The PDK used here is IHP SG13G2 with a modified .lib file: the timing, capacitance and power values were changed, while the .lef, .gds and wire RC files are unchanged. All results below are for the modified .lib, and differ from what the original PDK gives.

<file path="config.mk">
export PLATFORM = ihp-sg13g2
export DESIGN_NAME = execute_writeback_arbiter
export DESIGN_NICKNAME = d
export VERILOG_FILES = /design/src/rtl/core_pkg.sv /design/src/rtl/wb_channel_fifo.sv /design/src/rtl/execute_writeback_arbiter.sv
export SDC_FILE = /design/constraint.sdc
export NUM_CORES = 1
export LEC_CHECK = 0
export BUFFER_PORTS_ARGS = -buffer_cell sg13g2_buf_2
export CORE_UTILIZATION = 52
export DETAILED_ROUTE_END_ITERATION = 7
export GPL_ROUTABILITY_DRIVEN = 0
export GPL_TIMING_DRIVEN = 0
export LIB_FILES = /design/modified/sg13g2_stdcell_typ_1p20V_25C.lib
export PLACE_DENSITY_LB_ADDON = 0.15
export SLEW_MARGIN = 15
export SYNTH_ARGS = -nofsm -noshare
export SYNTH_HDL_FRONTEND = slang
export SYNTH_SLANG_ARGS = --single-unit
</file>
<file path="constraint.sdc">
create_clock -name clk -period 1.5 [get_ports clk]
set_input_delay 0.225 -clock clk [delete_from_list [all_inputs] [get_ports clk]]
set_output_delay 0.225 -clock clk [all_outputs]
set_load 0.02 [all_outputs]
</file>
<file path="src/rtl/core_pkg.sv">
// Core-wide types shared by the execute, writeback and ROB logic.
// wb_entry_t is the completion record carried from execute units into the ROB.
package core_pkg;

  localparam int ROB_ENTRIES = 32;
  localparam int ROB_IDX_W   = $clog2(ROB_ENTRIES);

  typedef struct packed {
    logic [ROB_IDX_W-1:0] rob_idx;
    logic [31:0]          val;
    logic                 br_mispred;
    logic                 exception;
  } wb_entry_t;

endpackage

</file>
<file path="src/rtl/wb_channel_fifo.sv">
// Single-channel completion FIFO; head is visible the cycle after a push, pop is same-cycle.
// full refuses push even while popping; flush empties it and drops that cycle's push.
module wb_channel_fifo
  import core_pkg::*;
#(
  parameter int DEPTH = 2
) (
  input  logic      clk,
  input  logic      rst,
  input  logic      flush,
  input  logic      push,
  input  wb_entry_t push_data,
  output logic      full,
  input  logic      pop,
  output logic      empty,
  output wb_entry_t head
);

  localparam int PTR_W = (DEPTH > 1) ? $clog2(DEPTH) : 1;
  localparam int CNT_W = $clog2(DEPTH) + 1;

  wb_entry_t          mem [DEPTH];
  logic [PTR_W-1:0]   wr_ptr;
  logic [PTR_W-1:0]   rd_ptr;
  logic [CNT_W-1:0]   count;
  logic               do_push;
  logic               do_pop;

  assign full    = (count == CNT_W'(DEPTH));
  assign empty   = (count == '0);
  assign do_push = push && !full && !flush;
  assign do_pop  = pop && !empty && !flush;
  assign head    = mem[rd_ptr];

  // Pointers wrap naturally because DEPTH is a power of two.
  always_ff @(posedge clk or posedge rst) begin
    if (rst) begin
      wr_ptr <= '0;
      rd_ptr <= '0;
      count  <= '0;
    end else if (flush) begin
      wr_ptr <= '0;
      rd_ptr <= '0;
      count  <= '0;
    end else begin
      if (do_push) wr_ptr <= wr_ptr + PTR_W'(1);
      if (do_pop)  rd_ptr <= rd_ptr + PTR_W'(1);
      count <= count + CNT_W'(do_push) - CNT_W'(do_pop);
    end
  end

  always_ff @(posedge clk) begin
    if (do_push) mem[wr_ptr] <= push_data;
  end

endmodule

</file>
<file path="src/rtl/execute_writeback_arbiter.sv">
// Buffers NUM_EX execute completions and round-robin grants up to WB_PORTS per cycle to the ROB.
// Push-to-writeback latency 2 cycles; per-channel ready drops when its FIFO is full, no output backpressure.
module execute_writeback_arbiter
  import core_pkg::*;
#(
  parameter int NUM_EX     = 4,
  parameter int WB_PORTS   = 2,
  parameter int FIFO_DEPTH = 2
) (
  input  logic                                clk,
  input  logic                                rst,
  input  logic                                flush,
  input  logic [NUM_EX-1:0]                   ex_valid,
  output logic [NUM_EX-1:0]                   ex_ready,
  input  logic [NUM_EX-1:0][ROB_IDX_W-1:0]    ex_rob_idx,
  input  logic [NUM_EX-1:0][31:0]             ex_val,
  input  logic [NUM_EX-1:0]                   ex_br_mispred,
  input  logic [NUM_EX-1:0]                   ex_exception,
  output logic [WB_PORTS-1:0]                 wb_valid,
  output logic [WB_PORTS-1:0][ROB_IDX_W-1:0]  wb_rob_idx,
  output logic [WB_PORTS-1:0][31:0]           wb_val,
  output logic [WB_PORTS-1:0]                 wb_br_mispred,
  output logic [WB_PORTS-1:0]                 wb_exception
);

  localparam int CH_W = (NUM_EX > 1) ? $clog2(NUM_EX) : 1;
  localparam int PW   = (WB_PORTS > 1) ? $clog2(WB_PORTS) : 1;

  logic [NUM_EX-1:0]   full;
  logic [NUM_EX-1:0]   empty;
  logic [NUM_EX-1:0]   pop;
  wb_entry_t           head [NUM_EX];
  logic [CH_W-1:0]     rr_ptr;
  logic [CH_W-1:0]     rr_nxt;
  logic [WB_PORTS-1:0] gnt_vld;
  logic [CH_W-1:0]     gnt_ch [WB_PORTS];
  wb_entry_t           gnt_head [WB_PORTS];
  logic [WB_PORTS-1:0] wb_load;

  assign ex_ready = ~full;

  for (genvar i = 0; i < NUM_EX; i++) begin : g_ch
    wb_entry_t push_entry;
    assign push_entry = '{rob_idx: ex_rob_idx[i], val: ex_val[i],
                          br_mispred: ex_br_mispred[i], exception: ex_exception[i]};
    wb_channel_fifo #(.DEPTH(FIFO_DEPTH)) u_fifo (
      .clk       (clk),
      .rst       (rst),
      .flush     (flush),
      .push      (ex_valid[i]),
      .push_data (push_entry),
      .full      (full[i]),
      .pop       (pop[i]),
      .empty     (empty[i]),
      .head      (head[i])
    );
  end

  // Scan from rr_ptr; the n-th non-empty channel found goes to port n.
  always_comb begin : arb_scan
    int n;
    int c;
    n       = 0;
    c       = 0;
    pop     = '0;
    gnt_vld = '0;
    rr_nxt  = rr_ptr;
    for (int k = 0; k < WB_PORTS; k++) gnt_ch[k] = '0;
    for (int j = 0; j < NUM_EX; j++) begin
      c = int'(rr_ptr) + j;
      if (c >= NUM_EX) c = c - NUM_EX;
      if (!empty[CH_W'(c)] && n < WB_PORTS) begin
        pop[CH_W'(c)]    = 1'b1;
        gnt_vld[PW'(n)]  = 1'b1;
        gnt_ch[PW'(n)]   = CH_W'(c);
        rr_nxt           = CH_W'((c + 1) % NUM_EX);
        n                = n + 1;
      end
    end
  end

  for (genvar k = 0; k < WB_PORTS; k++) begin : g_port
    assign gnt_head[k] = head[gnt_ch[k]];
  end

  assign wb_load = gnt_vld & {WB_PORTS{!flush}};

  // Ungranted ports keep their old data fields; only valid drops.
  always_ff @(posedge clk or posedge rst) begin
    if (rst) begin
      rr_ptr        <= '0;
      wb_valid      <= '0;
      wb_rob_idx    <= '0;
      wb_val        <= '0;
      wb_br_mispred <= '0;
      wb_exception  <= '0;
    end else begin
      if (!flush) rr_ptr <= rr_nxt;
      wb_valid <= wb_load;
      for (int k = 0; k < WB_PORTS; k++) begin
        if (wb_load[k]) begin
          wb_rob_idx[k]    <= gnt_head[k].rob_idx;
          wb_val[k]        <= gnt_head[k].val;
          wb_br_mispred[k] <= gnt_head[k].br_mispred;
          wb_exception[k]  <= gnt_head[k].exception;
        end
      end
    end
  end

endmodule

</file>
<file path="ihp-sg13g2_excerpts/config.mk">
# Excerpt of ihp-sg13g2/config.mk
# A value set with ?= is a default, which the design's own settings replace.
export DONT_USE_CELLS += \
sg13g2_lgcp_1 \
sg13g2_sighold \
sg13g2_slgcp_1 \
sg13g2_dfrbp_2
export IO_PLACER_V ?= Metal2
export IO_PLACER_H ?= Metal3
export MIN_ROUTING_LAYER    ?= Metal2
export MAX_ROUTING_LAYER    ?= Metal5
</file>
<file path="ihp-sg13g2_excerpts/tech.lef">
# Excerpt of ihp-sg13g2/lef/sg13g2_tech.lef
LAYER Metal2
  TYPE ROUTING ;
  DIRECTION VERTICAL ;
  PITCH 0.48 ;
  WIDTH 0.20 ;
END Metal2
LAYER Metal3
  TYPE ROUTING ;
  DIRECTION HORIZONTAL ;
  PITCH 0.42 ;
  WIDTH 0.20 ;
END Metal3
LAYER Metal4
  TYPE ROUTING ;
  DIRECTION VERTICAL ;
  PITCH 0.48 ;
  WIDTH 0.20 ;
END Metal4
LAYER Metal5
  TYPE ROUTING ;
  DIRECTION HORIZONTAL ;
  PITCH 0.42 ;
  WIDTH 0.20 ;
END Metal5
# Excerpt of ihp-sg13g2/lef/sg13g2_stdcell.lef
SITE CoreSite
  CLASS CORE ;
  SIZE 0.48 BY 3.78 ;
END CoreSite
</file>
<file path="ihp-sg13g2_excerpts/setRC.tcl">
# Excerpt of ihp-sg13g2/setRC.tcl
# Resistance in kohm and capacitance in pF, per um of wire. Final timing uses extracted values instead.
set_layer_rc -layer Metal2 -resistance 2.53519E-03 -capacitance 1.69121E-04
set_layer_rc -layer Metal3 -resistance 1.54329E-03 -capacitance 1.82832E-04
set_layer_rc -layer Metal4 -resistance 6.31424E-04 -capacitance 1.66454E-04
set_layer_rc -layer Metal5 -resistance 6.84051E-04 -capacitance 8.57431E-05
set_wire_rc -signal -resistance 2.07259E-03 -capacitance 1.73072E-04
set_wire_rc -clock -resistance 2.48603E-03 -capacitance 1.44812E-04
</file>
<file path="ihp-sg13g2_excerpts/modified/cells.lib">
/* modified .lib: these are not the original PDK's values */
/* An excerpt, not the whole library; the values are the modified ones that the flow read. Cells:
   for some kinds of gate, the type with the most instances after synthesis of the first run. It
   also covers part of the worst setup path after synthesis of the first run. Delay tables are given
   for some arcs of that path, cut to the rows and columns near its slews and loads. Of an arc's
   conditions, only those that set its delay on the path are kept. Further tables are examples, with
   their first few index points only. Everything else is left out. */
/* /design/modified/sg13g2_stdcell_typ_1p20V_25C.lib (modified) */
library (sg13g2_stdcell_typ_1p20V_25C) {
  delay_model : table_lookup;
  capacitive_load_unit (1,pf);
  leakage_power_unit : "1pW";
  time_unit : "1ns";
  voltage_unit : "1V";
  nom_voltage : 1.2;
  power_lut_template (POWER_7x7ds1) {
    variable_1 : input_transition_time;
    variable_2 : total_output_net_capacitance;
  }
  lu_table_template (TIMING_DELAY_7x7ds1) {
    variable_1 : input_net_transition;
    variable_2 : total_output_net_capacitance;
  }
  power_lut_template (passive_POWER_7x1ds1) {
    variable_1 : input_transition_time;
  }
  cell (sg13g2_a21oi_1) {
    area : 9.072;
    cell_leakage_power : 89.2921;
    pin (Y) {
      direction : "output";
      function : "!((A1*A2)+B1)";
      timing () {
        related_pin : "A1";
        timing_sense : negative_unate;
        timing_type : combinational;
        cell_rise (TIMING_DELAY_7x7ds1) {
          index_1 ("0.0186, 0.0966");
          index_2 ("0.001, 0.0234, 0.039");
          values ( \
            "0.0394046, 0.150111, 0.225738", \
            "0.0610242, 0.177376, 0.25336" \
          );
        }
      }
    }
    pin (A1) {
      direction : "input";
      capacitance : 0.00247141;
    }
    pin (A2) {
      direction : "input";
      capacitance : 0.00250058;
    }
    pin (B1) {
      direction : "input";
      capacitance : 0.0023602;
    }
  }
  cell (sg13g2_and2_1) {
    area : 9.072;
    cell_leakage_power : 68.805;
    pin (X) {
      direction : "output";
      function : "(A*B)";
      timing () {
        related_pin : "A";
        timing_sense : positive_unate;
        timing_type : combinational;
        cell_rise (TIMING_DELAY_7x7ds1) {
          index_1 ("0.0186, 0.0966, 0.174");
          index_2 ("0.001, 0.0234");
          values ( \
            "0.078894, 0.160748", \
            "0.1172, 0.200212", \
            "0.142337, 0.226332" \
          );
        }
      }
    }
    pin (A) {
      direction : "input";
      capacitance : 0.00223745;
    }
    pin (B) {
      direction : "input";
      capacitance : 0.00223179;
    }
  }
  cell (sg13g2_buf_1) {
    area : 7.2576;
    cell_leakage_power : 61.7775;
    pin (X) {
      direction : "output";
      function : "A";
    }
    pin (A) {
      direction : "input";
      capacitance : 0.00212759;
    }
  }
  cell (sg13g2_buf_2) {
    area : 9.072;
    pin (X) {
      direction : "output";
      function : "A";
      timing () {
        related_pin : "A";
        timing_sense : positive_unate;
        timing_type : combinational;
        cell_rise (TIMING_DELAY_7x7ds1) {
          index_1 ("0.0186, 0.0966");
          index_2 ("0.001, 0.0468, 0.078");
          values ( \
            "0.056629, 0.127464, 0.171667", \
            "0.0944435, 0.16637, 0.210524" \
          );
        }
      }
    }
    pin (A) {
      direction : "input";
      capacitance : 0.0024621;
    }
  }
  cell (sg13g2_dfrbpq_1) {
    area : 48.9888;
    cell_leakage_power : 275.679;
    pin (Q) {
      direction : "output";
      function : "IQ";
      timing () {
        related_pin : "CLK";
        timing_sense : non_unate;
        timing_type : rising_edge;
        cell_rise (TIMING_DELAY_7x7ds1) {
          index_1 ("0.0186, 0.0966, 0.174");
          index_2 ("0.001, 0.0234, 0.039");
          values ( \
            "0.203206, 0.288023, 0.344334", \
            "0.252048, 0.337613, 0.394074", \
            "0.285418, 0.370825, 0.427272" \
          );
        }
      }
    }
    pin (CLK) {
      direction : "input";
      capacitance : 0.00276968;
      internal_power () {
        rise_power (passive_POWER_7x1ds1) {
          index_1 ("0.0186, 0.0966");
          values ( \
            "0.0175644, 0.0169502" \
          );
        }
      }
    }
    pin (D) {
      direction : "input";
      capacitance : 0.00141962;
    }
    pin (RESET_B) {
      direction : "input";
      capacitance : 0.00508666;
    }
    ff (IQ,IQN) {
      clear : "RESET_B'";
      clocked_on : "CLK";
      next_state : "D";
    }
  }
  cell (sg13g2_inv_1) {
    area : 5.4432;
    cell_leakage_power : 39.062;
    pin (Y) {
      direction : "output";
      function : "!(A)";
      timing () {
        related_pin : "A";
        timing_sense : negative_unate;
        timing_type : combinational;
        cell_fall (TIMING_DELAY_7x7ds1) {
          index_1 ("0.0186, 0.0966");
          index_2 ("0.001, 0.0234, 0.039");
          values ( \
            "0.0182931, 0.0663763, 0.0980794", \
            "0.0365095, 0.108422, 0.143043" \
          );
        }
      }
    }
    pin (A) {
      direction : "input";
      capacitance : 0.00332624;
    }
  }
  cell (sg13g2_mux2_1) {
    area : 18.144;
    cell_leakage_power : 98.5356;
    pin (X) {
      direction : "output";
      function : "(!S*A0)+(S*A1)";
      timing () {
        related_pin : "S";
        timing_sense : negative_unate;
        timing_type : combinational;
        when : "(A0 * !A1)";
        cell_fall (TIMING_DELAY_7x7ds1) {
          index_1 ("0.0186, 0.0966");
          index_2 ("0.001, 0.0234");
          values ( \
            "0.133063, 0.196497", \
            "0.165112, 0.228477" \
          );
        }
      }
      internal_power () {
        related_pin : "S";
        rise_power (POWER_7x7ds1) {
          index_1 ("0.0186, 0.0966, 0.174");
          index_2 ("0.001, 0.0234");
          values ( \
            "0.0158843, 0.0165504", \
            "0.0157245, 0.0163568", \
            "0.0156699, 0.0161783" \
          );
        }
      }
    }
    pin (A0) {
      direction : "input";
      capacitance : 0.00322544;
    }
    pin (A1) {
      direction : "input";
      capacitance : 0.00334615;
    }
    pin (S) {
      direction : "input";
      capacitance : 0.00585836;
    }
  }
  cell (sg13g2_nand2_1) {
    area : 7.2576;
    cell_leakage_power : 55.247;
    pin (Y) {
      direction : "output";
      function : "!(A*B)";
      timing () {
        related_pin : "A";
        timing_sense : negative_unate;
        timing_type : combinational;
        cell_rise (TIMING_DELAY_7x7ds1) {
          index_1 ("0.0186, 0.0966, 0.174");
          index_2 ("0.001, 0.0234, 0.039");
          values ( \
            "0.0190831, 0.0729627, 0.109281", \
            "0.0367127, 0.108791, 0.146404", \
            "0.0455106, 0.137179, 0.179285" \
          );
        }
      }
      timing () {
        related_pin : "B";
        timing_sense : negative_unate;
        timing_type : combinational;
        cell_fall (TIMING_DELAY_7x7ds1) {
          index_1 ("0.0186, 0.0966, 0.174, 0.3294");
          index_2 ("0.001, 0.0234, 0.039");
          values ( \
            "0.0294512, 0.107667, 0.161162", \
            "0.0501433, 0.13865, 0.192804", \
            "0.0621358, 0.164942, 0.221762", \
            "0.0775598, 0.207972, 0.271903" \
          );
        }
      }
    }
    pin (A) {
      direction : "input";
      capacitance : 0.00282821;
    }
    pin (B) {
      direction : "input";
      capacitance : 0.00291856;
    }
  }
  cell (sg13g2_nor2b_1) {
    area : 9.072;
    cell_leakage_power : 92.4832;
    pin (Y) {
      direction : "output";
      function : "!(A+!B_N)";
    }
    pin (A) {
      direction : "input";
      capacitance : 0.00263113;
    }
    pin (B_N) {
      direction : "input";
      capacitance : 0.00203934;
    }
  }
  cell (sg13g2_nor3_1) {
    area : 9.072;
    pin (Y) {
      direction : "output";
      function : "!(A+B+C)";
      timing () {
        related_pin : "C";
        timing_sense : negative_unate;
        timing_type : combinational;
        cell_rise (TIMING_DELAY_7x7ds1) {
          index_1 ("0.0186, 0.0966, 0.174");
          index_2 ("0.001, 0.0234");
          values ( \
            "0.0698119, 0.324997", \
            "0.101509, 0.362356", \
            "0.122425, 0.400872" \
          );
        }
      }
    }
    pin (A) {
      direction : "input";
      capacitance : 0.00270988;
    }
    pin (B) {
      direction : "input";
      capacitance : 0.00272003;
    }
    pin (C) {
      direction : "input";
      capacitance : 0.00260888;
    }
  }
  cell (sg13g2_o21ai_1) {
    area : 9.072;
    cell_leakage_power : 103.845;
    pin (Y) {
      direction : "output";
      function : "!((A1+A2)*B1)";
      timing () {
        related_pin : "A1";
        timing_sense : negative_unate;
        timing_type : combinational;
        cell_rise (TIMING_DELAY_7x7ds1) {
          index_1 ("0.0186, 0.0966");
          index_2 ("0.001, 0.0234, 0.039");
          values ( \
            "0.070852, 0.237045, 0.350843", \
            "0.101069, 0.271394, 0.385492" \
          );
        }
      }
      internal_power () {
        related_pin : "B1";
        rise_power (POWER_7x7ds1) {
          index_1 ("0.0186, 0.0966, 0.174");
          index_2 ("0.001, 0.0234");
          values ( \
            "0.00267552, 0.00348686", \
            "0.00243322, 0.00311398", \
            "0.00266747, 0.00288545" \
          );
        }
      }
    }
    pin (A1) {
      direction : "input";
      capacitance : 0.00367499;
    }
    pin (A2) {
      direction : "input";
      capacitance : 0.00364125;
    }
    pin (B1) {
      direction : "input";
      capacitance : 0.0034985;
    }
  }
  cell (sg13g2_or2_1) {
    area : 9.072;
    cell_leakage_power : 81.5754;
    pin (X) {
      direction : "output";
      function : "(A+B)";
      timing () {
        related_pin : "A";
        timing_sense : positive_unate;
        timing_type : combinational;
        cell_rise (TIMING_DELAY_7x7ds1) {
          index_1 ("0.0186, 0.0966, 0.174");
          index_2 ("0.001, 0.0234");
          values ( \
            "0.0721494, 0.156596", \
            "0.119719, 0.204836", \
            "0.150396, 0.236626" \
          );
        }
      }
    }
    pin (A) {
      direction : "input";
      capacitance : 0.0021725;
    }
    pin (B) {
      direction : "input";
      capacitance : 0.00202147;
    }
  }
  cell (sg13g2_tiehi) {
    area : 7.2576;
    cell_leakage_power : 38.3236;
    pin (L_HI) {
      direction : "output";
      function : "1";
    }
  }
  cell (sg13g2_xor2_1) {
    area : 14.5152;
    cell_leakage_power : 107.194;
    pin (X) {
      direction : "output";
      function : "(A^B)";
      timing () {
        related_pin : "A";
        timing_sense : non_unate;
        timing_type : combinational;
        cell_rise (TIMING_DELAY_7x7ds1) {
          index_1 ("0.0186, 0.0966");
          index_2 ("0.001, 0.0234, 0.039");
          values ( \
            "0.0698842, 0.226894, 0.334429", \
            "0.103934, 0.266283, 0.374168" \
          );
        }
      }
    }
    pin (A) {
      direction : "input";
      capacitance : 0.00563036;
    }
    pin (B) {
      direction : "input";
      capacitance : 0.0050329;
    }
  }
}
</file>
Results with the modified .lib:
=== Use of the excerpt's cells after synthesis of the first run ===
{| class="wikitable"
|+ Instances and area
! library cell !! number !! total area (µm²)
|-
| dfrbpq_1 || 370 || 18125.9
|-
| mux2_1 || 355 || 6441.1
|-
| o21ai_1 || 169 || 1533.2
|-
| nand2_1 || 135 || 979.8
|-
| buf_1 || 105 || 762.0
|-
| a21oi_1 || 46 || 417.3
|-
| nor2b_1 || 44 || 399.2
|-
| buf_2 || 34 || 308.4
|-
| nor3_1 || 11 || 99.8
|-
| xor2_1 || 9 || 130.6
|-
| inv_1 || 6 || 32.7
|-
| or2_1 || 4 || 36.3
|-
| and2_1 || 3 || 27.2
|-
| tiehi || 1 || 7.3
|-
| types not in the excerpt (16) || 202 || 2072.3
|-
| all cells || 1494 || 31373.1
|}

=== Cell delays on the worst setup path before layout of the first run ===
Ideal clock, no wire load.

* Path kind: reg-to-reg
* Launch clock arrival: 0.0000 ns

{| class="wikitable"
|+ Arc by arc
! library cell !! timing arc !! edge in and out !! input transition (ns) !! load (pF) !! arc delay (ns)
|-
| dfrbpq_1 || CLK->Q || rise->rise || 0.0000 || 0.0158 || 0.2476
|-
| inv_1 || A->Y || rise->fall || 0.0964 || 0.0091 || 0.0624
|-
| nand2_1 || A->Y || fall->rise || 0.0443 || 0.0261 || 0.0910
|-
| nand2_1 || B->Y || rise->fall || 0.0999 || 0.0100 || 0.0867
|-
| nor3_1 || C->Y || fall->rise || 0.0632 || 0.0022 || 0.1013
|-
| buf_1 || A->X || rise->rise || 0.0940 || 0.0068 || 0.1001
|-
| buf_2 || A->X || rise->rise || 0.0408 || 0.0568 || 0.1528
|-
| buf_4 || A->X || rise->rise || 0.1257 || 0.0591 || 0.1742
|-
| mux2_1 || S->X || rise->fall || 0.0777 || 0.0014 || 0.1586
|}

* Arrival time: 1.1746 ns
* Data required time: 1.3424 ns
* Setup slack: 0.1678 ns

Results with the modified .lib:
==> impl_metrics.toml, run 1 <==
[run_status]
outcome = "finished, violations left"
violations = "setup timing"

[synthesis]
synth.area.top_cells = "dfrbpq_1, mux2_1, o21ai_1, nand2_1, buf_1"
ys.warnings.count = 1
synth-seq-area-share_pct = 57.8
yosysTopAreaCell = "dfrbpq_1"
synth.distinct_cells = 30
synth_area_um2 = 31400
synth.avg_cell_area_um2 = 21.0
yosysTopAreaCellShare_pct = 57.8
synthCells = 1494
synth_seq_cells = 370

[setup_path]
endpoint = "wb_val[17]"
cpMostUsedCell = "buf_8"
rr_worst_depth = 13
cp_slowest_cell = "dfrbpq_2"
r2r-end = "wb_val[17]"
worstSetupStartpointType = "flop"
critPathBufInv = 7
path_cells = "buf_8 > nor2_2 > buf_2 > buf_8 > nand3_1 > o21ai_1 > buf_2 > buf_8 > buf_8 > buf_8 > nand2_1 > o21ai_1 > o21ai_1"
crit_path_max_incr_delay_ns = 0.24
r2r_slack_ns = -0.24
cp_max_fo = 8
critPathCaptureType = "flop"
setup.worst_path.class = "reg -> reg"
cp.depth = 13
timing.rr.start = "g_ch[3].u_fifo.count[0]"
cp.arrival_ns = 1.88
startpoint = "g_ch[3].u_fifo.count[0]"
crit_family = "buffers and inverters"
cp_data_required_time_ns = 1.64

[placed_design]
placed_area_um2 = 36500
dp_cells = 2152
dp_hpwl_mm = 53.5
portBuffers = 205
pre_cts_slack_ns = -0.731

[die]
core_um2 = 59300
pin_count = 247
start_util_pct = 52.9
dieArea_um2 = 78800
row_count = 64
die_x_um = 281
taps = 0
die_h_um = 281

[global_route]
antenna_found_initial = 0
grt_pass1_vias = 13300
grtUsageTotal_pct = 11.0
grt_max_degree = 9
grt_first_pass_wirelength_mm = 98.1
overflow = 0

[clocking]
cts_tree = "done"
cts.sink_count = 370
cts_made_buffers = 56
cts_hold_buf = 0
cts_root_buf = "buf_8"
insertion_delay_ns = 0.32
cts_max_level = 3
clkTransAtPathRegs_ns = 0.03
cts_max_path_buffers = 3

[cells_and_area]
stdcell_area_um2 = 41000
nets = 2427
final_cells = 2264
drive_gt1_share_pct = 20.0
areaGrowthSynthToFinish_pct = 30.7
num_antenna_cells = 0

[route]
drc = 0
via_per_inst = 5.55
vias = 12600
drt_first_iter_violations = 577
dr.pass1.iters = 4
wl_per_cell_um = 30.1
wirelength_mm = 68.2
ant_nets = 0

[sta]
finalMaxSlewViolations = 0
max_freq_mhz = 575
max-slew-margin-rel_pct = 87.7
finalSetupViolCount = 49
finalHoldViolations = 0
period_needed_ns = 1.74
min_period_over_period_pct = 116
setup_slack_ns = -0.239
drv_fanout = 0
skew_ns = 0.00953
setup_tns_ns = -5.19
tightest_slew_ns = 0.307
rsz0062_at_grt = "yes"

[power]
ir_worst_vdd_mv = 20.3
power.leakage_nw = 919
p_per_area_nw_per_um2 = 1190
p_total_mw = 48.9

[hold_path]
hp-class = "in -> reg"

[run]
drv_cap = 0
==> state kept, by name, summed over array words and instances, names as in the netlist <==
name                flops
g_ch.u_fifo.rd_ptr      4
g_ch.u_fifo.count       8
wb_valid                1
wb_val                 32
g_ch.u_fifo.mem       312
wb_exception            1
rr_ptr                  2
g_ch.u_fifo.wr_ptr      4
wb_rob_idx              5
wb_br_mispred           1
==> worst min path at each step <==
stage                                 to  slack [ns]              from  cells after the start
6_report       g_ch[0].u_fifo.mem[0][18]        0.11        ex_val[16]                      2
3_3_place_gp            wb_br_mispred[0]        0.33  wb_br_mispred[0]                      2
2_1_floorplan    g_ch[2].u_fifo.count[0]        0.35       ex_valid[2]                      2
4_1_cts        g_ch[0].u_fifo.mem[0][24]        0.07        ex_val[22]                      2
3_5_place_dp                  wb_val[20]        0.34        wb_val[20]                      2
5_1_grt        g_ch[1].u_fifo.mem[1][25]        0.06        ex_val[55]                      2
==> worst reg2reg max path: cells and delay by family (launching register included) <==
kind            cells  stage delay, ns
flops               1            0.24
compound gates      3            0.51
buf+inv             7            0.63
simple gates        3            0.19
==> area by class of cell <==
class	count	area [µm²]
Multi-Input combinational cell	956	12000
Timing Repair Buffer	365	4120
Inverter	6	34.5
Tie cell	352	2550
Clock buffer	58	2430
Sequential cell	370	18100
Buffer	157	1760
Fill cell	2623	18300
==> what timing repair did <==
action	4_1_cts	5_1_grt
pin swaps	33	60
setup buffers	26	40
resized for setup	167	97
endpoints found under the setup margin	245	197
==> where the power goes <==
part           total, mW  internal [mW]  switching, mW
Combinational       10.5           6.39           4.14
Clock               8.64           5.89           2.75
Sequential          29.7           28.5           1.23
Total               48.9           40.8           8.13
==> cell usage in the layout (no fill, tap or decap), types with 21 or more instances in the layout <==
| cell | synthesis | final |
|---|---|---|
| mux2_1 | 355 | 355 |
| buf_1 | 105 | 169 |
| nand2b_1 | 83 | 81 |
| a21oi_1 | 46 | 42 |
| a22oi_1 | 40 | 40 |
| nand2_1 | 135 | 125 |
| dfrbpq_1 | 370 | 366 |
| buf_8 | 3 | 66 |
| nor2_1 | 34 | 28 |
| tiehi | 1 | 312 |
| o21ai_1 | 169 | 169 |
| buf_2 | 34 | 261 |
| buf_16 | 0 | 63 |
| nor2b_1 | 44 | 43 |
| buf_4 | 18 | 21 |
| tielo | 1 | 40 |
==> synth_stat cells, drive strengths merged <==
cell    number
and3         1
mux2       355
nand2b      83
tiehi        1
nand3        4
or4          1
or2          4
nor2b       44
a221oi       3
xor2         9
o21ai      169
a21o         5
a22oi       40
dfrbpq     370
nor3        12
inv          6
nor4         6
nor2        35
and2         3
xnor2        1
nand2      135
tielo        1
a21oi       46
buf        160
==> stage by stage <==
step           util [%]  hold slack, ns
2_1_floorplan         -           0.348
3_3_place_gp       60.3           0.331
3_5_place_dp       61.5           0.335
4_1_cts            67.7          0.0707
5_1_grt            69.1          0.0634
6_report           69.1           0.111
==> cell families after synthesis <==
family                 Yosys count  synth area share, %
other                            2               0.0463
AO/OA/AOI/OAI                  263                 7.94
buffers and inverters          166                 4.57
flip-flops                     370                 57.8
AND/OR/NAND/NOR                328                 8.67
XOR/XNOR                        10                0.463
multiplexers                   355                 20.5
==> layer usage <==
metal	routed length [µm]	part of all wire (%)	global-route usage, %	vias to the layer above
Metal5	0	0	0	-
Metal4	2030	3.0	0.372	0
Metal3	30000	44	17.6	247
Metal1	-	-	-	6640
Metal2	36200	53	26.8	5667
No activity file was read; power rests on OpenSTA's default activity.
==> run 2: changes to the inputs <==
- ABC_AREA: default -> 1
- CORE_UTILIZATION: 52 -> 53
Results with the modified .lib:
==> impl_metrics.toml, run 2 <==
[route]
via_per_inst = 5.64
wl_metal3_mm = 39.2
drc = 0
drt_first_iter_violations = 1186
routed-wl-metal4_mm = 5.91
wl_per_cell_um = 28.6
wirelength_mm = 86.9
ant_nets = 0
wl_metal2_mm = 41.7
vias = 17100
dr.pass1.iters = 5

[cells_and_area]
final_util_pct = 68.8
final_cells = 3033
areaGrowthSynthToFinish_pct = 28.0
num_antenna_cells = 0
largest_reg_flops = 312
nets = 3196
drive_gt1_share_pct = 19.2
stdcell_area_um2 = 43200
fillCellCount = 3072
regMostFlops = "g_ch.u_fifo.mem"
final_cell_mix = "o21ai_1, nand2_1, dfrbpq_1"
final_common_cell = "o21ai_1"
seq_area_um2 = 18100
top_regs = "g_ch.u_fifo.mem (312), wb_val (32), g_ch.u_fifo.count (8)"
multi_input_area_um2 = 12800

[synthesis]
ys.flop_type = "dfrbpq_1"
synthCells = 2237
synth.avg_cell_area_um2 = 15.1
synth-seq-area-share_pct = 53.7
ys.warnings.count = 1
synth_seq_cells = 370
synth.most_common_cell = "nand2_1"
synth.area.top_cells = "dfrbpq_1, o21ai_1, nand2_1, nand3_1, nand2b_1"
synth.distinct_cells = 28
yosys-top-cells-count = "nand2_1, o21ai_1, dfrbpq_1"
synth_area_um2 = 33800
yosysTopAreaCellShare_pct = 53.7
yosysTopAreaCell = "dfrbpq_1"

[run]
drv_cap = 0

[hold_path]
hold_depth = 3
hold_start = "ex_val[40]"
min_to = "g_ch[1].u_fifo.mem[0][10]"
hp-class = "in -> reg"

[clocking]
cts_root_buf = "buf_8"
cts_hold_buf = 0
cts_max_level = 3
insertion_delay_ns = 0.33
clkTransAtPathRegs_ns = 0.03
cts_tree = "done"
cts_made_buffers = 56
cts_max_path_buffers = 3
cts.sink_count = 370

[global_route]
grt_use_metal4_pct = 1.37
use_metal2_pct = 31.4
overflow = 0
metal3_usage_pct = 21.9
grt_pass1_vias = 17600
grt_first_pass_wirelength_mm = 127
grtUsageTotal_pct = 13.4
grt_max_degree = 11
antenna_found_initial = 0
grt.busiest_layer = "Metal2"

[setup_path]
critPathCaptureType = "flop"
r2r-end = "wb_rob_idx[1]"
cp.arrival_ns = 2.07
startpoint = "rr_ptr[0]"
path_cells = "buf_8 > inv_8 > buf_16 > nand2_2 > nand2_2 > nand3_1 > nand2_2 > nor2_2 > nand2b_1 > nand3_1 > buf_8 > nand2_2 > buf_8 > buf_1 > buf_16 > buf_8 > nand2_1 > nand3_1 > nand2_1 > nand2_2 > nand2_1"
crit_path_max_incr_delay_ns = 0.25
cp_slowest_cell = "dfrbpq_2"
cpMostUsedCell = "nand2_2"
cp_max_fo = 8
crit_family = "simple AND/OR/NAND/NOR gates"
setup.worst_path.class = "reg -> reg"
critPathBufInv = 8
r2r_slack_ns = -0.39
timing.rr.start = "rr_ptr[0]"
cp_data_required_time_ns = 1.67
worstSetupStartpointType = "flop"
rr_worst_depth = 21

[placed_design]
pre_cts_slack_ns = -0.978
portBuffers = 205
placed_area_um2 = 39300
dp_cells = 2939
dp_hpwl_mm = 69.4

[run_status]
outcome = "finished, violations left"
violations = "setup timing"

[die]
taps = 0
die_x_um = 287
dieArea_um2 = 82600
row_count = 66
start_util_pct = 53.7
core_um2 = 62900
pin_count = 247
die_h_um = 287

[sta]
skew_ns = 0.0158
finalMaxSlewViolations = 0
fin_hold_ws_ns = 0.0999
drv_fanout = 0
finalSetupViolCount = 44
min_period_over_period_pct = 126
setup_slack_ns = -0.394
tightest_slew_ns = 0.334
period_needed_ns = 1.89
max-slew-margin-rel_pct = 86.7
max_freq_mhz = 528
finalHoldViolations = 0
rsz0062_at_grt = "yes"

[power]
p_per_area_nw_per_um2 = 1380
power.leakage_nw = 970
ir_worst_vdd_mv = 66.0
[run 2: metal layers]
metal	up-vias	part of all wire [%]
Metal3	613	45
Metal4	4	6.8
Metal1	8684	-
Metal5	-	0.016
Metal2	7790	48
[run 2: worst min-delay path: stages]
cell and delay [ns]:
buf_2 0.06, inv_1 0.04, o21ai_1 0.06
[run 2: final cells by class]
| class | count | share of cell area (%) |
|---|---|---|
| Buffer | 197 | 4.84 |
| Tie cell | 352 | 5.91 |
| Clock buffer | 58 | 5.63 |
| Inverter | 193 | 2.59 |
| Multi-Input combinational cell | 1469 | 29.6 |
| Timing Repair Buffer | 394 | 9.51 |
| Sequential cell | 370 | 41.9 |
[run 2: kinds of logic after synthesis]
kind of cell    count (synthesis)  synth area share [%]
compound gates                495                  13.3
xor+xnor                        1                0.0430
buf+inv                       396                  9.11
flops                         370                  53.7
other cells                     2                0.0430
simple gates                  973                  23.8
[run 2: metrics by stage]
step / power [mW] / TNS (ns)
floorplan: 41.7 / 0
global placement: 46.2 / -39.10
detailed placement: 47.4 / -97.23
CTS: 58.4 / -9.63
global route: 61.9 / -17.48
finish: 59.8 / -12.51
[run 2: worst max-delay path by stage]
stage	to	slack (ns)	depth (start not counted)
floorplan	g_ch[0].u_fifo.count[0]	0.02	1
global placement	wb_val[6]	-0.55	2
detailed placement	wb_br_mispred[0]	-0.98	23
CTS	wb_val[18]	-0.30	21
global route	wb_rob_idx[1]	-0.51	21
finish	wb_rob_idx[1]	-0.39	21
[run 2: power breakdown]
group	switching (mW)	internal [mW]
Sequential	1.12	28.6
Combinational	10.8	10.5
Clock	2.82	5.88
[run 2: timing repair]
item,CTS,global route
cloned,0,0
setup endpoints to repair,260,275
setup buffers,23,19
resized for setup,177,72
pin swaps,56,46
==> run 3: changes to the inputs <==
- PLACE_DENSITY_LB_ADDON: 0.15 -> 0.08
Results with the modified .lib:
==> impl_metrics.toml, run 3 (same netlist as run 2, synthesis figures left out) <==
[setup_path]
cp_data_required_time_ns = 1.67
timing.rr.start = "rr_ptr[0]"
rr_worst_depth = 21
cp.arrival_ns = 2.02
path_cells = "buf_16 > inv_8 > buf_16 > nand2_2 > nand2_2 > nand3_1 > nand2_2 > nor2_2 > nand2b_1 > nand3_1 > buf_8 > nand2_2 > buf_8 > buf_1 > buf_8 > buf_16 > nand2_1 > nand3_1 > nand2_1 > nand2_2 > nand2_1"
cpMostUsedCell = "nand2_2"
critPathBufInv = 8
worstSetupStartpointType = "flop"
crit_path_max_incr_delay_ns = 0.27
setup.worst_path.class = "reg -> reg"
cp_max_fo = 8
r2r-end = "wb_val[29]"
critPathCaptureType = "flop"
r2r_slack_ns = -0.35
crit_family = "simple AND/OR/NAND/NOR gates"
cp_slowest_cell = "dfrbpq_2"

[clocking]
cts_made_buffers = 56
cts_max_path_buffers = 3
insertion_delay_ns = 0.33
cts.sink_count = 370
cts_hold_buf = 0
cts_max_level = 3
clkTransAtPathRegs_ns = 0.03
cts_tree = "done"
cts_root_buf = "buf_8"

[die]
start_util_pct = 53.7
pin_count = 247
core_um2 = 62900
die_x_um = 287
row_count = 66
dieArea_um2 = 82600
die_h_um = 287
taps = 0

[hold_path]
hold_depth = 3
min_to = "g_ch[0].u_fifo.mem[0][20]"
hp-class = "in -> reg"
hold_start = "ex_val[18]"

[sta]
finalSetupViolCount = 47
fin_hold_ws_ns = 0.102
finalHoldViolations = 0
period_needed_ns = 1.85
setup_slack_ns = -0.350
drv_fanout = 0
skew_ns = 0.0137
finalMaxSlewViolations = 0
setup_tns_ns = -12.10
max-slew-margin-rel_pct = 87.9
tightest_slew_ns = 0.303
rsz0062_at_grt = "yes"
min_period_over_period_pct = 123
max_freq_mhz = 540

[route]
ant_nets = 0
dr.pass1.iters = 5
vias = 17200
wirelength_mm = 86.7
wl_per_cell_um = 28.3
drc = 0
via_per_inst = 5.64
drt_first_iter_violations = 993

[cells_and_area]
largest_reg_flops = 312
stdcell_area_um2 = 43500
fillCellCount = 3040
regMostFlops = "g_ch.u_fifo.mem"
num_antenna_cells = 0
final_cells = 3058
multi_input_area_um2 = 12800
final_cell_mix = "o21ai_1, nand2_1, dfrbpq_1"
drive_gt1_share_pct = 19.3
areaGrowthSynthToFinish_pct = 28.9
nets = 3221
seq_area_um2 = 18100
final_common_cell = "o21ai_1"
top_regs = "g_ch.u_fifo.mem (312), wb_val (32), g_ch.u_fifo.count (8)"

[global_route]
grt_pass1_vias = 17600
overflow = 0
antenna_found_initial = 0
grtUsageTotal_pct = 13.4
grt_max_degree = 11
grt_first_pass_wirelength_mm = 127

[placed_design]
placed_area_um2 = 39300
portBuffers = 205
dp_hpwl_mm = 69.4
dp_cells = 2940

[run]
drv_cap = 0

[run_status]
violations = "setup timing"
outcome = "finished, violations left"

[power]
p_per_area_nw_per_um2 = 1380
power.leakage_nw = 964
ir_worst_vdd_mv = 128
p_total_mw = 60.3
-- run 3: changes by cell type in the layout (fill, tap and decap cells not counted), sizes merged --
cell,before,now
buf,649,674
-- run 3: per-stage QoR --
step,worst slack [ns],utilization [%]
5_1_grt,-0.421,69.3
3_3_place_gp,-0.501,60.7
3_5_place_dp,-0.971,62.4
4_1_cts,-0.303,68.4
2_1_floorplan,0.0194,-
6_report,-0.350,69.3
-- run 3: layout make-up --
cell class / count / area share (%)
buffer: 195 / 4.65
clock buffer: 58 / 5.59
inverter: 193 / 2.57
multi-input combinational: 1469 / 29.3
sequential: 370 / 41.6
tie: 352 / 5.87
timing repair buffer: 421 / 10.3
-- run 3: worst max-delay path by stage --
| stage | from | to | slack [ns] | cells past startpoint |
|---|---|---|---|---|
| CTS | rr_ptr[0] | wb_val[6] | -0.30 | 20 |
| finish | rr_ptr[0] | wb_val[29] | -0.35 | 21 |
| global route | rr_ptr[0] | wb_val[9] | -0.42 | 20 |
| global placement | rst | wb_val[19] | -0.50 | 2 |
| detailed placement | rr_ptr[0] | wb_br_mispred[0] | -0.97 | 23 |
| floorplan | rst | g_ch[0].u_fifo.count[0] | 0.02 | 1 |
-- run 3: metal layers --
layer	vias to the layer above	global-route usage, %	wire (µm)
Metal1	8733	-	-
Metal2	7871	31.6	41500
Metal5	-	0	120
Metal3	618	22.0	39000
Metal4	14	1.23	5990
-- run 3: what timing repair did --
action | in CTS | in global routing
setup buffers | 48 | 22
gates resized for setup | 185 | 80
setup endpoints to repair | 246 | 255
pin swaps | 45 | 39
hold endpoints to repair | 0 | 0
-- run 3: report_power, final --
group          total (mW)  internal (mW)  switching (mW)
Combinational        21.8           11.0            10.8
Sequential           29.8           28.6            1.13
Clock                8.71           5.88            2.83
-- run 3: worst reg2reg max path, stage by stage (launching register included) --
cell,delay [ns]
dfrbpq_2,0.27
buf_16,0.10
inv_8,0.02
buf_16,0.07
nand2_2,0.03
nand2_2,0.08
nand3_1,0.07
nand2_2,0.08
nor2_2,0.09
nand2b_1,0.06
nand3_1,0.05
buf_8,0.09
nand2_2,0.04
buf_8,0.09
buf_1,0.08
buf_8,0.08
buf_16,0.08
nand2_1,0.03
nand3_1,0.12
nand2_1,0.06
nand2_2,0.07
nand2_1,0.04
